### config.mk
export PLATFORM = ihp-sg13g2
export DESIGN_NAME = sample_sweep_ctrl_flat
export DESIGN_NICKNAME = d
export VERILOG_FILES = /design/src/rtl/sample_sweep_ctrl_if.sv /design/src/rtl/sample_sweep_ctrl.sv /design/src/flat_wrapper.sv
export SDC_FILE = /design/constraint.sdc
export NUM_CORES = 1
export LEC_CHECK = 0
export ABC_AREA = 1
export BUFFER_PORTS_ARGS = -buffer_cell sg13g2_buf_2
export CORE_AREA = 24 24 134 148
export DETAILED_ROUTE_END_ITERATION = 12
export DIE_AREA = 0 0 158 172
export GPL_ROUTABILITY_DRIVEN = 0
export GPL_TIMING_DRIVEN = 0
export PLACE_DENSITY = 0.74
export SYNTH_ARGS = -nofsm -noshare
export SYNTH_HDL_FRONTEND = slang
export SYNTH_SLANG_ARGS = --single-unit
### constraint.sdc
create_clock -name CLK -period 1.65 [get_ports CLK]
set_input_delay 0.33 -clock CLK [delete_from_list [all_inputs] [get_ports CLK]]
set_output_delay 0.33 -clock CLK [all_outputs]
set_load 0.01 [all_outputs]
### src/rtl/sample_sweep_ctrl_if.sv
// Plot-point handshake between the sweep sequencer and the frame-buffer writer.
// master: sequencer side (drives the point), slave: writer side (drives ready).
interface sample_sweep_ctrl_if;
  logic        pt_valid;
  logic        pt_ready;
  logic [17:0] pt_x;
  logic [5:0]  pt_col;

  modport master (
    output pt_valid,
    output pt_x,
    output pt_col,
    input  pt_ready
  );

  modport slave (
    input  pt_valid,
    input  pt_x,
    input  pt_col,
    output pt_ready
  );
endinterface

### src/rtl/sample_sweep_ctrl.sv
// Bifurcation-sweep sequencer: steps sample_num through the mu table, loads X0
// into the map engine, discards TRANSIENT iterations, then forwards PLOT_POINTS
// iterates per sample to the plot writer over the pt handshake.
// Optional feature: define SWEEP_LOOP_EN to restart the sweep from sample 0
// while enable stays high (sweep_done still pulses once per pass).
module sample_sweep_ctrl #(
  parameter int unsigned NUM_SAMPLES = 11,
  parameter int unsigned TRANSIENT   = 64,
  parameter int unsigned PLOT_POINTS = 32,
  parameter int unsigned SETTLE      = 4,
  parameter logic [17:0] X0          = 18'h08000
) (
  input  logic                       CLK,
  input  logic                       RST,
  input  logic                       enable,
  output logic [5:0]                 sample_num,
  output logic                       x_load,
  output logic [17:0]                x_init,
  output logic                       iter_go,
  input  logic                       iter_done,
  input  logic [17:0]                x_in,
  sample_sweep_ctrl_if.master        pt,
  output logic                       busy,
  output logic                       sweep_done
);

  localparam logic [15:0] TransientW = 16'(TRANSIENT);
  localparam logic [15:0] PlotLast   = 16'(PLOT_POINTS - 1);
  localparam logic [7:0]  SettleLast = 8'(SETTLE - 1);
  localparam logic [5:0]  LastSample = 6'(NUM_SAMPLES - 1);

  typedef enum logic [2:0] {
    StIdle,
    StSelect,
    StLoad,
    StGo,
    StWait,
    StEmit,
    StNext
  } state_e;

  state_e      state_q, state_d;
  logic        enable_q;
  logic [7:0]  settle_q, settle_d;
  logic [15:0] trans_q, trans_d;
  logic [15:0] pts_q, pts_d;
  logic [5:0]  sample_q, sample_d;
  logic        x_load_q, x_load_d;
  logic        iter_go_q, iter_go_d;
  logic        pt_valid_q, pt_valid_d;
  logic [17:0] pt_x_q, pt_x_d;
  logic [5:0]  pt_col_q, pt_col_d;
  logic        busy_q, busy_d;
  logic        done_q, done_d;

  assign x_init      = X0;
  assign sample_num  = sample_q;
  assign x_load      = x_load_q;
  assign iter_go     = iter_go_q;
  assign pt.pt_valid = pt_valid_q;
  assign pt.pt_x     = pt_x_q;
  assign pt.pt_col   = pt_col_q;
  assign busy        = busy_q;
  assign sweep_done  = done_q;

  // Next state; pulse outputs are decided on the transition so they line up with the state.
  always_comb begin
    state_d    = state_q;
    settle_d   = settle_q;
    trans_d    = trans_q;
    pts_d      = pts_q;
    sample_d   = sample_q;
    pt_x_d     = pt_x_q;
    pt_col_d   = pt_col_q;
    pt_valid_d = pt_valid_q;
    x_load_d   = 1'b0;
    iter_go_d  = 1'b0;
    done_d     = 1'b0;

    case (state_q)
      StIdle: begin
        if (enable && !enable_q) begin
          state_d  = StSelect;
          sample_d = '0;
          settle_d = '0;
        end
      end
      StSelect: begin
        if (settle_q == SettleLast) begin
          state_d  = StLoad;
          x_load_d = 1'b1;
        end else begin
          settle_d = settle_q + 8'd1;
        end
      end
      StLoad: begin
        state_d   = StGo;
        iter_go_d = 1'b1;
        trans_d   = '0;
        pts_d     = '0;
      end
      StGo: begin
        state_d = StWait;
      end
      StWait: begin
        if (iter_done) begin
          if (trans_q < TransientW) begin
            trans_d   = trans_q + 16'd1;
            state_d   = StGo;
            iter_go_d = 1'b1;
          end else begin
            pt_x_d     = x_in;
            pt_col_d   = sample_q;
            pt_valid_d = 1'b1;
            state_d    = StEmit;
          end
        end
      end
      StEmit: begin
        if (pt_valid_q && pt.pt_ready) begin
          pt_valid_d = 1'b0;
          pts_d      = pts_q + 16'd1;
          if (pts_q < PlotLast) begin
            state_d   = StGo;
            iter_go_d = 1'b1;
          end else begin
            state_d = StNext;
          end
        end
      end
      StNext: begin
        if (sample_q == LastSample) begin
          done_d = 1'b1;
`ifdef SWEEP_LOOP_EN
          if (enable) begin
            sample_d = '0;
            settle_d = '0;
            state_d  = StSelect;
          end else begin
            state_d = StIdle;
          end
`else
          state_d = StIdle;
`endif
        end else if (!enable) begin
          // Abort only at a sample boundary; sample_num keeps the last finished sample.
          state_d = StIdle;
        end else begin
          sample_d = sample_q + 6'd1;
          settle_d = '0;
          state_d  = StSelect;
        end
      end
      default: state_d = StIdle;
    endcase

    busy_d = (state_d != StIdle);
  end

  // State and registered outputs, synchronous active-low reset.
  always_ff @(posedge CLK) begin
    if (!RST) begin
      state_q    <= StIdle;
      enable_q   <= 1'b0;
      settle_q   <= '0;
      trans_q    <= '0;
      pts_q      <= '0;
      sample_q   <= '0;
      x_load_q   <= 1'b0;
      iter_go_q  <= 1'b0;
      pt_valid_q <= 1'b0;
      pt_x_q     <= '0;
      pt_col_q   <= '0;
      busy_q     <= 1'b0;
      done_q     <= 1'b0;
    end else begin
      state_q    <= state_d;
      enable_q   <= enable;
      settle_q   <= settle_d;
      trans_q    <= trans_d;
      pts_q      <= pts_d;
      sample_q   <= sample_d;
      x_load_q   <= x_load_d;
      iter_go_q  <= iter_go_d;
      pt_valid_q <= pt_valid_d;
      pt_x_q     <= pt_x_d;
      pt_col_q   <= pt_col_d;
      busy_q     <= busy_d;
      done_q     <= done_d;
    end
  end

endmodule

### src/flat_wrapper.sv
// flat-port wrapper written by rule: the top's interface ports become plain ports
module sample_sweep_ctrl_flat 
#(
  parameter int unsigned NUM_SAMPLES = 11,
  parameter int unsigned TRANSIENT   = 64,
  parameter int unsigned PLOT_POINTS = 32,
  parameter int unsigned SETTLE      = 4,
  parameter logic [17:0] X0          = 18'h08000
)
  (CLK, RST, enable, sample_num, x_load, x_init, iter_go, iter_done, x_in, busy, sweep_done, pt_pt_valid, pt_pt_x, pt_pt_col, pt_pt_ready);
  sample_sweep_ctrl_if pt_i ();
  input  logic CLK;
  input  logic RST;
  input  logic enable;
  output logic [5:0] sample_num;
  output logic x_load;
  output logic [17:0] x_init;
  output logic iter_go;
  input  logic iter_done;
  input  logic [17:0] x_in;
  output logic busy;
  output logic sweep_done;
  output wire logic [$bits(pt_i.pt_valid)-1:0] pt_pt_valid;
  output wire logic [$bits(pt_i.pt_x)-1:0] pt_pt_x;
  output wire logic [$bits(pt_i.pt_col)-1:0] pt_pt_col;
  input wire logic [$bits(pt_i.pt_ready)-1:0] pt_pt_ready;
  assign pt_pt_valid = pt_i.pt_valid;
  assign pt_pt_x = pt_i.pt_x;
  assign pt_pt_col = pt_i.pt_col;
  assign pt_i.pt_ready = pt_pt_ready;
  sample_sweep_ctrl #(.NUM_SAMPLES(NUM_SAMPLES), .TRANSIENT(TRANSIENT), .PLOT_POINTS(PLOT_POINTS), .SETTLE(SETTLE), .X0(X0)) u_core (.CLK(CLK), .RST(RST), .enable(enable), .sample_num(sample_num), .x_load(x_load), .x_init(x_init), .iter_go(iter_go), .iter_done(iter_done), .x_in(x_in), .pt(pt_i), .busy(busy), .sweep_done(sweep_done));
endmodule
==> metrics.cfg <==
[grt]
antenna_found_initial=0
grt_first_pass_wirelength_microns=18100
grt_max_degree=17
grt-ovfl-total=0
grt_pass1_vias=2974
grt_usage=0.0601

[synthesis]
ys_seq_area_frac=0.599
syn-instance-count=397
synth.distinct_cells=26
avgSynthCellArea_sq_um=16.3
synth_ff_type=dfrbpq_1
synth.area.top_cells=dfrbpq_1 (60%), nor2_1 (6.1%), a21oi_1 (4.8%)
synth_seq_cells=79
yosysTopAreaCellShare=0.599
mappedNetlistArea_sq_um=6460
yosys_warnings=1
yosys.area.top_type=dfrbpq_1

[critical_path]
critical_path_class=flop to flop
path_common_cell=nand2_2
critPathLaunchType=flop
critPathSlowestCell=dfrbpq_2
worst-path-buf-inv=2
crit_fanout=5
critical_path_arrival_ps=1790
endpoint_kind=flop
slowest_delay_ps=200
crit_family=simple AND/OR/NAND/NOR gates
worstPathCellList=inv_4 > nand2_2 > nor2b_2 > nand2_2 > nand2_2 > nand4_1 > nor3_2 > nand4_1 > buf_2 > nor3_2 > nand2_2 > nand2b_2 > nor2b_2
worstPathRequired_ps=1870

[sta]
maxSlewHeadroom=0.922
finalCriticalPeriod_ps=1580
finalHoldViolCount=0
setup_tns_ps=0
timing.final.max_slew_violations=0
rsz0062_at_grt=yes
fmax_mhz=634
fin_skew_ps=5.42
tightestPinTransition_ps=195
whs_ps=152
drv_fanout=1
setup-violations-final=0
fin_crit_sh=0.956

[routing]
wl_metal3_microns=5180
wl_metal4_microns=162
wl_metal2_microns=6300
vias=2909
drcViolationCount=0
viasPerCell=4.91
antenna_left=0
dr.pass1.iters=4
routed_wl_microns=11700
drt_iter0_drc=155
detail_route.wl_per_cell_microns=19.6

[power]
p_per_area_nw_per_um2=474
p_leak_nw=348
total_power_mw=3.93
ir_drop_mv=6.75

[min_path]
hp-class=input port to flop

[clock_network]
clk_path_buf_depth=2
clk_pin_slew_worst_paths_ps=30
cts_tree=done
numCtsBuffers=17
clock-root-buffer=buf_4
htree_levels=4
postCtsHoldBufs=0
cts.sink_count=79
clk_latency_ps=330

[status]
status=complete, but fails checks
violations=max-fanout violations

[floorplanning]
fp-row-count=32
start_util=0.486
die_area_sq_um=27200
core-area_sq_um=13300
die_h_microns=172
pin_count=76
die_x_microns=158
nWellTaps=0

[cells_and_area]
area_delta_synth_final_pct=28.2
final_layout_size_suffix_gt1_frac=0.162
antenna_cells=0
finish.net_count=617
layout_commonest_cell=tiehi
final_cell_mix=tiehi (80), dfrbpq_1 (75), buf_2 (58)

[placed_design]
port_buffers=57
dp_hpwl_microns=9460

[run]
cap_violations=0

## through the flow
step / utilization / cell area [sq um] / instances / worst slack (ps)
final: 0.623 / 8280 / 593 / 72.3
after global placement: 0.577 / 7670 / 549 / -75.7
after global routing: 0.623 / 8280 / 593 / -48.0
after floorplan: - / 7150 / 492 / 164
after detailed placement: 0.583 / 7750 / 561 / -139
after CTS: 0.614 / 8160 / 580 / 23.7
## worst paths after layout
kind / from / end / slack [ps] / cells after the start
min: enable / u_core.enable_q / 150 / 3
max reg2reg: u_core.state_q[1] / u_core.pts_q[15] / 70 / 13
min reg2reg: u_core.trans_q[8] / u_core.trans_q[8] / 280 / 2
max: u_core.state_q[1] / u_core.pts_q[15] / 70 / 13
## what timing repair did
item | CTS | global route
pin swaps | 1 | 9
gates resized for setup | 0 | 9
setup buffers | 1 | 13
setup endpoints to repair | 1 | 6
## cells by family after synthesis
family	count (synthesis)	share of synthesized area
compound gates	64	0.0901
flops	79	0.599
other cells	2	0.00225
simple gates	164	0.224
xor+xnor	1	0.00225
buf+inv	87	0.0826
## Yosys cell counts (all sizes together), types with 6 or more instances
master	count
nor2b	12
nor3	36
nand2	25
and3	8
nand4	6
o21ai	29
inv	57
a21oi	34
buf	30
dfrbpq	79
nor2	55
nor4	6
nand3	9
## state kept, by name, indices dropped and copies added, names as in the netlist
signal              cells
u_core.trans_q         16
u_core.pts_q           16
u_core.pt.pt_col        6
u_core.pt.pt_valid      1
u_core.state_q          3
u_core.settle_q         8
u_core.enable_q         1
u_core.iter_go          1
u_core.pt.pt_x         18
u_core.sample_num       6
u_core.x_load           1
u_core.busy             1
u_core.sweep_done       1
## tightest hold or removal path: cells and delay by family
family / cells / cell delay (ps)
buffers and inverters: 2 / 90
and+or+nand+nor: 1 / 30
## routing by layer
| metal | part of all wire | track usage | vias up |
|---|---|---|---|
| Metal1 | - | - | 1641 |
| Metal2 | 0.54 | 0.156 | 1236 |
| Metal3 | 0.44 | 0.0918 | 30 |
| Metal4 | 0.014 | 0 | 2 |
| Metal5 | 0.00043 | 0 | - |
## layout make-up
class                      count  area, sq um
fill                         725         5010
multi-input combinational    229         2060
timing repair buffer          83          708
clock buffer                  17          392
buffer                        30          218
inverter                      57          318
tie                           97          704
clock inverter                 1         5.44
sequential                    79         3880
## where the power goes
part           internal (mW)  switching, mW
logic                 0.0400         0.0775
clock network          0.732          0.471
registers               2.60        0.00349
total                   3.37          0.552
Power figures use the tool's default switching activity.
